### config.mk
export PLATFORM = asap7
export DESIGN_NAME = ncpu32k_itlb_maint
export DESIGN_NICKNAME = d
export VERILOG_FILES = /design/src/rtl/ncpu32k_itlb_maint.sv
export SDC_FILE = /design/constraint.sdc
export NUM_CORES = 1
export LEC_CHECK = 0
export BUFFER_PORTS_ARGS = -buffer_cell BUFx4_ASAP7_75t_R
export CAP_MARGIN = 20
export CORE_UTILIZATION = 54
export CORNER = TC
export DETAILED_ROUTE_END_ITERATION = 16
export PLACE_DENSITY = 0.88
export SLEW_MARGIN = 20
export SYNTH_ARGS = -nofsm -noshare
export SYNTH_HDL_FRONTEND = slang
export SYNTH_SLANG_ARGS = --single-unit
### constraint.sdc
# times in ps, capacitances in fF
create_clock -name clk -period 475 [get_ports clk]
set_input_delay 71.25 -clock clk [delete_from_list [all_inputs] [get_ports clk]]
set_output_delay 71.25 -clock clk [all_outputs]
set_load 1 [all_outputs]
### src/rtl/ncpu32k_itlb_maint.sv
// ITLB maintenance: arbitrates TLBL/TLBH write ports between MSR writes
// and a whole-TLB invalidate sweep; parks one MSR TLBL write across a sweep.
//
// Ports:
//   flush_valid/flush_ready : flush request handshake
//   flush_done              : one-cycle pulse on the last sweep write
//   busy                    : fetch must not read the TLB
//   wr_stall                : MSR TLBL writer must hold its write
//   msr_imm_tlbl_*/tlbh_*   : MSR write requests
//   tlbl_*/tlbh_*           : TLB array write ports

`ifndef NCPU_TLB_AW
`define NCPU_TLB_AW 7
`endif
`ifndef NCPU_DW
`define NCPU_DW 32
`endif

module ncpu32k_itlb_maint #(
  parameter int CONFIG_ITLB_NSETS_LOG2 = 7
) (
  input  logic                    clk,
  input  logic                    rst_n,
  input  logic                    flush_valid,
  output logic                    flush_ready,
  output logic                    flush_done,
  output logic                    busy,
  output logic                    wr_stall,
  input  logic [`NCPU_TLB_AW-1:0] msr_imm_tlbl_idx,
  input  logic [`NCPU_DW-1:0]     msr_imm_tlbl_nxt,
  input  logic                    msr_imm_tlbl_we,
  input  logic [`NCPU_TLB_AW-1:0] msr_imm_tlbh_idx,
  input  logic [`NCPU_DW-1:0]     msr_imm_tlbh_nxt,
  input  logic                    msr_imm_tlbh_we,
  output logic [`NCPU_TLB_AW-1:0] tlbl_waddr,
  output logic [`NCPU_DW-1:0]     tlbl_din,
  output logic                    tlbl_we,
  output logic [`NCPU_TLB_AW-1:0] tlbh_waddr,
  output logic [`NCPU_DW-1:0]     tlbh_din,
  output logic                    tlbh_we
);

  localparam int AW = `NCPU_TLB_AW;
  localparam int DW = `NCPU_DW;
  localparam int NL = CONFIG_ITLB_NSETS_LOG2;

  typedef enum logic [1:0] {
    S_IDLE,
    S_SWEEP,
    S_DRAIN
  } state_t;

  state_t          state;
  state_t          state_nxt;
  logic [NL-1:0]   cnt;
  logic            buf_v;
  logic [AW-1:0]   buf_idx;
  logic [DW-1:0]   buf_dat;
  logic            capture;
  logic            last;

  // A held strobe is not captured twice: buf_v blocks it.
  assign capture = (state == S_SWEEP) & msr_imm_tlbl_we & ~buf_v;
  assign last    = (state == S_SWEEP) & (cnt == {NL{1'b1}});

  always_ff @(posedge clk or negedge rst_n) begin
    if (!rst_n) begin
      state <= S_IDLE;
    end else begin
      state <= state_nxt;
    end
  end

  always_ff @(posedge clk or negedge rst_n) begin
    if (!rst_n) begin
      cnt <= '0;
    end else if (state == S_SWEEP) begin
      cnt <= cnt + 1'b1;
    end else begin
      cnt <= '0;
    end
  end

  always_ff @(posedge clk or negedge rst_n) begin
    if (!rst_n) begin
      buf_v   <= 1'b0;
      buf_idx <= '0;
      buf_dat <= '0;
    end else if (capture) begin
      buf_v   <= 1'b1;
      buf_idx <= msr_imm_tlbl_idx;
      buf_dat <= msr_imm_tlbl_nxt;
    end else if (state == S_DRAIN) begin
      buf_v   <= 1'b0;
    end
  end

  always_comb begin
    state_nxt   = state;
    flush_ready = 1'b0;
    flush_done  = 1'b0;
    tlbl_we     = msr_imm_tlbl_we;
    tlbl_waddr  = msr_imm_tlbl_idx;
    tlbl_din    = msr_imm_tlbl_nxt;
    unique case (state)
      S_IDLE: begin
        flush_ready = 1'b1;
        if (flush_valid) begin
          state_nxt = S_SWEEP;
        end
      end
      S_SWEEP: begin
        tlbl_we    = 1'b1;
        tlbl_waddr = AW'(cnt);
        tlbl_din   = '0;
        if (last) begin
          flush_done = 1'b1;
          // A write captured on the final sweep cycle must still drain.
          state_nxt  = (buf_v | capture) ? S_DRAIN : S_IDLE;
        end
      end
      S_DRAIN: begin
        tlbl_we    = 1'b1;
        tlbl_waddr = buf_idx;
        tlbl_din   = buf_dat;
        state_nxt  = S_IDLE;
      end
      default: begin
        state_nxt = S_IDLE;
      end
    endcase
  end

  assign busy     = (state != S_IDLE);
  assign wr_stall = buf_v;

  assign tlbh_we    = msr_imm_tlbh_we;
  assign tlbh_waddr = msr_imm_tlbh_idx;
  assign tlbh_din   = msr_imm_tlbh_nxt;

endmodule

Yosys cells after proc, flatten, opt, wreduce, memory -nomap -nowiden
Cells that the tools add are included.
{ "totals": {"output_inout_bits": 84, "register_bits": 49, "elab_cells": 34, "input_bits": 83} }
{ "op_classes": {"muxes": 13, "bitwise_logic": 5, "n_addsub": 1, "n_reduce_logical": 5, "n_eq_ne": 5} }
{ "op_table": {"columns": ["operator", "n"], "rows": [
  ["32-bit case mux with 2 select lines", 1],
  ["7-bit case mux with 2 select lines", 1],
  ["7-bit by 1-bit adder with 7-bit output, second input constant", 1],
  ["7-bit equality test, second input constant", 1],
  ["7-bit two-way mux", 1],
  ["1-bit two-way mux", 6],
  ["2-bit two-way mux", 3],
  ["2-bit != test, second input constant", 2],
  ["2-bit case mux with 2 select lines", 1],
  ["2-bit nonzero test", 2],
  ["1-bit AND", 3],
  ["2-bit by 1-bit equality test with 1-bit output, second input constant", 1],
  ["2-bit equality test, second input constant", 1],
  ["2-bit logical NOT", 1],
  ["2-bit AND reduction", 1],
  ["2-bit OR reduction", 1],
  ["1-bit inverter", 1],
  ["1-bit OR", 1]
]} }

Logic depth before layout (Yosys ltp)
Gate-level depths: netlist (run 1).
{ "logic_depth": {"depth_word": 7, "mapped_depth": 6, "mapped_depth_nobuf": 4} }

Least setup slack after synthesis (run 1)
OpenSTA, ideal clock, no wires.
{ "synth_timing": {"path_kind": "register to output", "start": "reg state[0]", "end": "out tlbl_waddr[3]", "n_path_buf": 2, "path_slack_ps": 197.9, "required_ps": 403.8, "arrival_ps": 205.8, "path_stages_with_launch": 7, "path_cell_list": "DFFASRHQNx1 INVx1 BUFx2 BUFx2 NAND2x1 OAI21x1 AOI21x1"} }
{ "synth_between": {"elab_chain_cells": 2, "word_cells_on_any_way": 3, "cone_classes": "2 x eq/ne; 1 x mux"} }
{ "synth_rtl": {"columns": ["item", "line", "text"], "rows": [
  ["from (decl)", "53", "state_t state;"],
  ["from (signal assigned)", "70", "state <= state_nxt;"],
  ["2-bit equality test or 2-bit by 1-bit equality test with 1-bit output (tied branches)", "105", "unique case (state)"],
  ["7-bit case mux with 2 select lines *", "105", null],
  ["to (decl)", "35", "output logic [`NCPU_TLB_AW-1:0] tlbl_waddr,"]
]} }
Mark *: on every way between the ends. The rest lies on a longest branch, timed or not.

Final worst setup path (run 1)
{ "layout_timing": {"start": "reg state[0]", "end": "out tlbl_din[29]"} }
{ "layout_between": {"elab_chain_cells": 2, "word_cells_on_any_way": 3, "cone_classes": "2 x eq/ne; 1 x mux"} }
{ "layout_rtl": {"columns": ["item", "line", "text"], "rows": [
  ["2-bit equality test or 2-bit by 1-bit equality test with 1-bit output (tied branches)", "105", null],
  ["32-bit case mux with 2 select lines *", "105", null],
  ["to (decl)", "36", "output logic [`NCPU_DW-1:0] tlbl_din,"]
]} }
Marked as above.

==> summary.md, run 1 <==
| Metric | Value |
|---|---|
| GRT Resource Usage Total | ~8.5% |
| Number of global-route vias before repair | between 3000 and 4000 |
| DRC violations left | 0 |
| Post-route cell area | 59.0 µm² |
| Cells after Synth | 430 |
| Most common cell after layout, fill and taps aside | AO21x1 |
| Max_cap viols | 0 |
| Nets | ~600 |
| Min Hold Slack | ~23 ps |
| CTS H-Tree Depth | 2 |
| Post-CTS Setup Inserts | 0 |
| Cell Area, Synth | approximately 50 µm² |
| Vias | approximately 3800 |
| Adder-cell area share of the yosys netlist | 0% |
| Setup TNS | 0 ps |
| M3 wire length | around 450 µm |
| M2 WL | roughly 340 µm |
| Post-Route WL | about 930 µm |
| Final worst-path cycle share | about 89% |
| CTS Buffer Depth | 2 |
| Commonest cells after routing, fill and taps aside | AO21x1 (100), BUFx4 (86), AND2x2 (67), DFFASRHQNx1 (49), TIEHIx1 (49) |
| Number of iterations in the first detailed-routing pass | 3 |
| CTS Buf Count | 5 |
| Highest clock rate | between 2000 and 2500 MHz |
| CTS clk-pin slew, worst paths | about 43 ps |
| Global-route wire length before repair | between 1.5 and 2 mm |
| Register bit count reported by yosys | 49 |
| Min-Delay Path Class | input pin to asynchronous set/reset pin |
| Outcome | complete, no violations |
| Post-CTS Resized | 0 |
| Primary FF master, synth | DFFASRHQNx1 |
| Avg Cell Area, Syn | around 0.12 µm² |
| Async S/R FF share, synth | 100% |
| Ports | roughly 170 |
| Area grow syn2layout | 17.8% |
| WS Path Type | register to output pin |
| Core Footprint | between 90 and 100 µm² |
| Ys Warns | 1 |
| Reg2reg setup slack | 97 ps |
| GR Overflow Total | 0 |
| Via/cell ratio | 6.56 |
| Largest family of logic cells by synthesized area | simple AND/OR/NAND/NOR gates |
| Largest net degree at the start of global routing | 77 |
| Area post-placement | 58.4 µm² |
| Worst Path Required | slightly above 400 ps |
| Final antenna-violating net count | 0 |
| Synth cell types | 21 |
| Final setup fails | 0 |
| CTS Sinks | roughly 50 |
| Area fraction in and, or, nand and nor cells after synthesis | approximately a quarter |
| Gpl congestion | approximately 0.52 |
| Hold_buf cts | 0 |
| Die area | 135 µm² |
| Worst-Skew Late Latency | around 56 ps |
| Slew margin rel. | between 30% and 40% |
| Compound-cell area share of the yosys netlist | a little under a quarter |
| Routed wire per std cell | about 1.6 µm |
| Layout Cells excl Fill | between 500 and 600 |
| Setup WS post-layout | between 50 and 60 ps |
| Lkg Pwr | between 50 and 60 nW |
| Die Ht | 11.6 µm |
| Slew @ Worst Pin | around 220 ps |
| Clock skew | 5.85 ps |
| Fin util | between 60% and 70% |
| Count of buffers from port buffering | between 80 and 90 |
| Share of cells above drive strength 1 | between 30 and 40% |
| Detailed Route Iter0 Violations | slightly above 90 |
| Chip width | around 12 µm |
| Max layer used | M6 |
| Detailed placement HPWL | about 670 µm |
| Worst reg-to-reg path cell count | 5 |
| RSZ-0062 raised after global routing | false |
| Pre-CTS setup slack | roughly 130 ps |
| Clock root cell | BUFx2 |
| Count of final max-slew check failures | 0 |
| Antenna cells | 0 |
| Crit Path Max Fanout | 76 |
| Initial core utilization | 55.5% |
| Worst Setup End Kind | output pin |
| CTS tree | built |
| Final Power | between 0.4 and 0.5 mW |
| Row cnt | 35 |
| Arrival @ worst endpoint | about 350 ps |
| Pwr/cell area | around 6800 nW/µm² |
| Final period demand of the worst path | 423 ps |
| Peak supply drop | ~2700 µV |
| Xor and xnor fraction of the mapped netlist area | less than 1% |
| Register area share after synthesis | a little under two fifths |
| Inst Count DP | 569 |
| Startpoint Class | register |
| Final-report hold violation count | 0 |
| M4 wire length | just over 90 µm |
[routing by layer]
layer,vias up,global-route usage [%]
M5,10,2.54
M3,249,17.1
M1,1466,-
M4,118,2.36
M6,0,0.281
M2,1937,19.4
M7,-,0
[cells in the mapped netlist, drive strengths merged, types with 4 or more instances]
library cell,n,area (µm²)
AO21,100,8.75
BUF,71,5.25
AND2,67,5.86
DFFASRHQN,49,18.6
AND3,38,3.32
INV,38,1.68
NAND2,22,1.92
OA211,12,1.40
NOR2,9,0.787
OAI21,5,0.583
AOI21,4,0.467
OA21,4,0.408
[power by group]
group / switching [mW] / internal [mW] / leakage (nW)
logic: 0.0819 / 0.109 / 44.8
registers: 0.0192 / 0.133 / 8.34
clock network: 0.0371 / 0.0205 / 0.725
[critical path: stages (launching register included)]
cell         delay, ps
DFFASRHQNx1         72
BUFx3               61
AND2x2              54
AO21x1              23
AO21x1              21
BUFx4               26
[cell type report]
class,instances,area (µm²)
fillers,488,31.3
multi-input cells,271,24.6
flip-flops and latches,49,18.6
repair buffers,92,9.36
tie cells,49,2.14
well taps,70,2.04
inverters,38,1.69
clock buffers,6,0.569
clock inverters,1,0.0729
[kinds of logic (layout without fill, tap and decap cells)]
family | after synthesis | after routing
xor+xnor | 2 | 2
compound gates | 125 | 125
flops | 49 | 49
other cells | 1 | 49
buf+inv | 109 | 137
simple gates | 144 | 144
[registers in the layout (all words and copies together) (netlist names)]
name and count:
buf_dat 32, buf_idx 7, cnt 7, state 2, wr_stall 1
[worst paths after layout]
check,start,end
setup reg to reg,state[0],buf_dat[15]
hold / removal,rst_n,buf_dat[19]
setup / recovery,state[0],tlbl_din[29]
hold reg to reg,buf_dat[8],buf_dat[8]
min in group clk,msr_imm_tlbl_we,wr_stall
max in group asynchronous,rst_n,buf_idx[1]
No activity file was read; power rests on OpenSTA's default activity.
==> run 2, diff against run 1 <==
BUFFER_PORTS_ARGS = unset   (was -buffer_cell BUFx4_ASAP7_75t_R)
CORE_ASPECT_RATIO = 1.1   (was unset)
CORE_UTILIZATION = 60   (was 54)
DONT_BUFFER_PORTS = 1   (was unset)
PLACE_DENSITY = 0.78   (was 0.88)
==> run 2 against run 1 <==
Non-clock buffer count shrank 85. Sequential share of layout area grew 5.4 points. Total power shrank 12%. Design area shrank 15%. Largest power group is now sequential cells.
==> summary.md, run 2 (synthesis results as in run 1) <==
| Metric | Value |
|---|---|
| Outcome | complete, no violations |
| Detailed placement HPWL | 644 µm (-3.2%) |
| Final worst-path cycle share | 86.8% (-2.1 points) |
| Row cnt | 35 (unchanged) |
| Number of global-route vias before repair | 3306 (-7.4%) |
| Min Hold Slack | 11.9 ps (-10.6 ps) |
| Final setup fails | 0 (unchanged) |
| CTS Buf Count | 5 (unchanged) |
| Arrival @ worst endpoint | 341 ps (-10 ps) |
| Worst Setup End Kind | output pin |
| Area grow syn2layout | 0.495% |
| Hold_buf cts | 1 (+1) |
| Die Ht | 11.6 µm (-0.42%) |
| Setup TNS | 0 ps (unchanged) |
| CTS H-Tree Depth | 2 (unchanged) |
| Largest registers | buf_dat: 32 flops, buf_idx: 7 flops, cnt: 7 flops |
| GR Overflow Total | 0 (unchanged) |
| Number of iterations in the first detailed-routing pass | 4 (+1) |
| Vias | 3473 (-8.1%) |
| # fillers | 499 (+2.3%) |
| Worst-Skew Late Latency | 55 ps (about the same) |
| Startpoint Class | register |
| Peak supply drop | 2220 µV (-16%) |
| Post-CTS Resized | 0 (unchanged) |
| Max reg flops | 32 (unchanged) |
| Clock skew | 5.72 ps (-0.131 ps) |
| Detailed Route Iter0 Violations | 81 (-12%) |
| Post-CTS Setup Inserts | 0 (unchanged) |
| Global-route wire length before repair | 1.49 mm (-4.0%) |
| CP max stage cell | DFFASRHQNx1 |
| Most common cell after layout, fill and taps aside | AO21x1 |
| Lkg Pwr | 39.7 nW (-26%) |
| Largest net degree at the start of global routing | 70 (-9.1%) |
| Antenna cells | 0 (unchanged) |
| RSZ-0062 raised after global routing | false |
| Highest clock rate | 2420 MHz (+2.5%) |
| Final-report hold violation count | 0 (unchanged) |
| CTS Sinks | 49 (unchanged) |
| Slew @ Worst Pin | 220 ps (+2.76 ps) |
| WS Path Type | register to output pin |
| DRC violations left | 0 (unchanged) |
| Reg2reg setup slack | 123 ps (+26 ps) |
| Via/cell ratio | 7.06 (+7.6%) |
| Nets | 504 (-14%) |
| CTS Buffer Depth | 2 (unchanged) |
| Commonest cells after routing, fill and taps aside | AO21x1 (100), AND2x2 (67), DFFASRHQNx1 (49), TIEHIx1 (49), AND3x1 (38) |
| Most frequent cell on the critical path | AO21x1 |
| Post-Route WL | 932 µm (-0.11%) |
| Core Footprint | 81.6 µm² (-9.6%) |
| Routed wire per std cell | 1.89 µm (+17%) |
| GRT Resource Usage Total | 9.21% (+0.71 points) |
| Share of cells above drive strength 1 | 24.6% (-13 points) |
| Chip width | 10.7 µm (-7.9%) |
| CTS tree | built |
| Pwr/cell area | 7030 nW/µm² (+3.7%) |
| Final period demand of the worst path | 412 ps (-10.1 ps) |
| Count of final max-slew check failures | 0 (unchanged) |
| Crit path cell chain | BUFx3, AND2x2, AO21x1, AO21x1 |
| Initial core utilization | 61.4% (+5.9 points) |
| Slew margin rel. | 31.2% (-0.86 points) |
| Count of buffers from port buffering | 0 (-100%) |
| Min-Delay Path Class | input pin to register |
| Gpl congestion | 0.529 (+1.3%) |
| Slowest cell delay on critical path | 97 ps (+26 ps) |
| Die area | 124 µm² (-8.3%) |
| Ports | 167 (unchanged) |
| CTS clk-pin slew, worst paths | 44 ps (about the same) |
| Clock root cell | BUFx2 |
| Top reg by flops | buf_dat |
| Final antenna-violating net count | 0 (unchanged) |
| Worst Path Required | 404 ps (about the same) |
| Crit Path Max Fanout | 69 (-9.2%) |
| Max_cap viols | 0 (unchanged) |
## run 2: cell count changes in the layout (fill, tap and decap cells not counted)
cell and change:
BUFx10 -1, BUFx2 +2, BUFx4 -86, BUFx8 +1
## run 2: critical path, delay by kind of cell (launching register included)
kind | cells | cell delay [ps]
DFF | 1 | 97
AOI/OAI and AO/OA | 2 | 46
and+or+nand+nor | 1 | 46
buffers and inverters | 1 | 81
## run 2: path summary, 6_finish.rpt
check	startpoint	to	cells past startpoint
max	state[0]	tlbl_din[8]	4
min reg2reg	buf_dat[7]	buf_dat[7]	2
min in group asynchronous	rst_n	buf_dat[5]	1
max in group asynchronous	rst_n	cnt[2]	1
min	msr_imm_tlbl_nxt[0]	buf_dat[0]	1
max reg2reg	state[1]	buf_dat[23]	4
## run 2: power by group
group / total (mW) / switching, mW / internal (mW)
combinational: 0.143 / 0.0710 / 0.0715
clock: 0.0577 / 0.0370 / 0.0207
sequential: 0.154 / 0.0206 / 0.133
total: 0.354 / 0.129 / 0.226
## run 2: metal layers
metal,vias to the layer above,track usage [%],wire length [µm]
M1,1297,-,-
M2,1820,18.5,296
M3,221,18.5,439
M4,125,3.99,116
M5,10,4.16,77
M6,0,0.314,2
M7,-,0,0
## run 2: per-stage QoR
step	util, %	cell area [µm²]	instances	power [mW]	setup slack, ps
floorplan	-	52.2	478	0.294	198
global placement	60.8	49.6	483	0.296	133
detailed placement	60.8	49.6	483	0.298	131
CTS	61.7	50.4	492	0.357	70.2
global route	61.7	50.4	492	0.369	51.1
finish	61.7	50.4	492	0.354	62.6
## run 2: cell type report
cell class | instances | area [µm²] | area share, %
clock inverters | 1 | 0.0729 | 0.145
flip-flops and latches | 49 | 18.6 | 36.9
inverters | 38 | 1.69 | 3.36
multi-input cells | 271 | 24.6 | 48.8
well taps | 70 | 2.04 | 4.05
clock buffers | 7 | 0.612 | 1.22
repair buffers | 7 | 0.656 | 1.30
tie cells | 49 | 2.14 | 4.25
==> run 3, diff against run 2 <==
ABC_AREA = 1   (was unset)
==> run 3 against run 2 <==
Non-clock buffer count is 1 higher. Cell count is 10% lower. Design area is 5.2% lower. Clock skew is 0.51 ps higher. Critical path type unchanged.
==> summary.md, run 3 <==
| Metric | Value |
|---|---|
| Synth top area share | 39.7% (+2.6 points) |
| Gpl congestion | 0.556 (+5.1%) |
| Synth area leaders | DFFASRHQNx1 (40%), OAI22x1 (10%), BUFx2 (9.5%), NAND2x1 (8.8%), AO21x1 (7.9%) |
| Synth cell types | 22 (+4.8%) |
| CTS Buf Count | 5 (unchanged) |
| CTS tree | built |
| Most numerous cell in the Yosys netlist | BUFx2 |
| Max reg flops | 32 (unchanged) |
| CTS H-Tree Depth | 2 (unchanged) |
| Share of cells above drive strength 1 | 6.40% (-18 points) |
| Count of final max-slew check failures | 0 (unchanged) |
| DRC violations left | 0 (unchanged) |
| Final-report hold violation count | 0 (unchanged) |
| Final Power | 0.477 mW (+35%) |
| CTS Buffer Depth | 2 (unchanged) |
| Number of global-route vias before repair | 2942 (-11%) |
| Post-Route WL | 863 µm (-7.4%) |
| CTS clk-pin slew, worst paths | 44 ps (about the same) |
| Flop pwr share | 49.0% (+5.5 points) |
| Largest family of logic cells by synthesized area | compound AO/OA/AOI/OAI gates |
| GRT Resource Usage Total | 8.99% (-0.22 points) |
| Worst reg-to-reg path cell count | 5 (+1) |
| Initial core utilization | 60.9% (-0.48 points) |
| Row cnt | 34 (-2.9%) |
| Final antenna-violating net count | 0 (unchanged) |
| Min-Delay Path Class | input pin to register |
| CTS Sinks | 49 (unchanged) |
| Clock root cell | BUFx2 |
| Final period demand of the worst path | 390 ps (-22.8 ps) |
| Top cell type by total area after synthesis | DFFASRHQNx1 |
| Cells after Synth | 375 (-13%) |
| Count of buffers from port buffering | 0 (unchanged) |
| Crit path from | state[0] |
| Compound-cell area share of the yosys netlist | 23.5% (+0.37 points) |
| Internal power | 0.303 mW (+34%) |
| Detailed Route Iter0 Violations | 49 (-40%) |
| GR Overflow Total | 0 (unchanged) |
| Outcome | complete, no violations |
| Clock network fraction of total power | 14.9% (-1.4 points) |
| RSZ-0062 raised after global routing | false |
| Arrival @ worst endpoint | 318 ps (-23 ps) |
| Slew margin rel. | 31.8% (+0.65 points) |
| Synth cell count leaders | BUFx2 (61), INVx1 (56), DFFASRHQNx1 (49) |
| Async S/R FF share, synth | 100% (unchanged) |
| Adder-cell area share of the yosys netlist | 0% (unchanged) |
| Register bit count reported by yosys | 49 (unchanged) |
| Pwr/cell area | 10000 nW/µm² (+42%) |
| Final worst-path cycle share | 82.0% (-4.8 points) |
| Sw Ratio | 36.4% (+0.11 points) |
| Detailed placement HPWL | 618 µm (-4.1%) |
| Post-route cell area | 47.7 µm² (-5.2%) |
| Register area share after synthesis | 39.7% (+2.6 points) |
| Clock skew | 6.23 ps (+0.506 ps) |
| Area grow syn2layout | 2.02% |
| Worst-Skew Late Latency | 57 ps (about the same) |
| Top reg by flops | buf_dat |
| Post-CTS Setup Inserts | 0 (unchanged) |
| Commonest cells after routing, fill and taps aside | INVx1 (56), DFFASRHQNx1 (49), TIEHIx1 (49), NAND2x1 (47), AO21x1 (42) |
| Lkg Pwr | 28.7 nW (-28%) |
| Die area | 117 µm² (-5.5%) |
| Area post-placement | 46.8 µm² (-5.8%) |
| # fillers | 443 (-11%) |
| Core Footprint | 76.8 µm² (-5.9%) |
| Crit Path Max Fanout | 23 (-67%) |
| Area fraction in and, or, nand and nor cells after synthesis | 20.8% (-4.4 points) |
| Worst Setup End Kind | output pin |
| Ports | 167 (unchanged) |
| Die Ht | 11.3 µm (-2.8%) |
| Primary FF master, synth | DFFASRHQNx1 |
| Setup TNS | 0 ps (unchanged) |
| Number of iterations in the first detailed-routing pass | 4 (unchanged) |
| WS Path Type | register to output pin |
| Reg2reg end | buf_dat[22] |
| Via/cell ratio | 7.09 (+0.41%) |
| Peak supply drop | 2240 µV (+0.72%) |
| Post-CTS Resized | 0 (unchanged) |
| Reg2reg setup slack | 177 ps (+54 ps) |
| Routed wire per std cell | 1.95 µm (+2.8%) |
| Worst r2r src | wr_stall |
| Chip width | 10.4 µm (-2.7%) |
| Most common cell after layout, fill and taps aside | INVx1 |
| Cell Area, Synth | 46.8 µm² (-6.6%) |
| Max_cap viols | 0 (unchanged) |
| Slew @ Worst Pin | 218 ps (-2.09 ps) |
| Vias | 3140 (-9.6%) |
| Final setup fails | 0 (unchanged) |
| Logic pwr share | 36.1% (-4.1 points) |
| Worst Path Required | 404 ps (about the same) |
| Net Switching | 0.174 mW (+35%) |
| Startpoint Class | register |
| Ys Warns | 1 (unchanged) |
| Crit path capture | tlbl_din[16] |
| Largest net degree at the start of global routing | 50 (-29%) |
| Global-route wire length before repair | 1.38 mm (-8.0%) |
| Antenna cells | 0 (unchanged) |
| Xor and xnor fraction of the mapped netlist area | 0% (-0.64 points) |
| Highest clock rate | 2570 MHz (+5.8%) |
| Nets | 457 (-9.3%) |
| Avg Cell Area, Syn | 0.125 µm² (+7.1%) |
| Hold_buf cts | 1 (unchanged) |
| Largest registers | buf_dat: 32 flops, buf_idx: 7 flops, cnt: 7 flops |
-- run 3: per-layer routing --
metal / routed length, µm / GRT usage [%] / part of all wire, % / vias up
M7: 0 / 0 / 0 / -
M6: 5 / 0.814 / 0.58 / 0
M5: 52 / 3.35 / 6.0 / 26
M4: 88 / 3.52 / 10 / 100
M3: 418 / 17.9 / 48 / 192
M2: 298 / 18.9 / 35 / 1694
M1: - / - / - / 1128
-- run 3: final cells by class --
type | instances | area, µm² | area share [%]
tie cells | 49 | 2.14 | 4.49
repair buffers | 8 | 0.744 | 1.56
clock buffers | 8 | 0.919 | 1.92
multi-input cells | 202 | 20.8 | 43.5
well taps | 68 | 1.98 | 4.15
flip-flops and latches | 49 | 18.6 | 38.9
inverters | 59 | 2.62 | 5.50
-- run 3: kinds of logic after synthesis --
kind of cell | Yosys count
AO/OA/AOI/OAI | 95
buffers and inverters | 123
flip-flops | 49
other | 1
AND/OR/NAND/NOR | 107
-- run 3: how the worst min path moves through the flow --
stage                     start  cells past startpoint           to  slack (ps)
finish              flush_valid                      2     state[0]          11
global route        flush_valid                      2     state[0]           8
CTS                 flush_valid                      2     state[0]           9
floorplan                 rst_n                      0   buf_dat[0]          50
global placement          rst_n                      0  buf_dat[10]          51
detailed placement        rst_n                      0  buf_dat[10]          51
-- run 3: critical path: stages (launching register included) --
cell and delay, ps:
DFFASRHQNx1 88, INVx2 24, NAND2x2 15, NAND2x2 49
BUFx6f 46, OAI22x1 25
-- run 3: stage by stage --
step	worst slack (ps)	hold slack, ps	std cells	utilization [%]
floorplan	198	50.1	423	-
global placement	163	51.1	434	60.9
detailed placement	159	51.2	434	60.9
CTS	87.9	9.40	443	62.1
global route	73.4	7.57	443	62.1
finish	85.4	11.3	443	62.1
-- run 3: power by group through the flow --
stage / clock network, mW / logic (mW) / registers [mW]
floorplan: 0 / 0.165 / 0.232
global placement: 0 / 0.167 / 0.237
detailed placement: 0 / 0.170 / 0.238
CTS: 0.0725 / 0.173 / 0.234
global route: 0.0762 / 0.181 / 0.238
finish: 0.0713 / 0.172 / 0.234
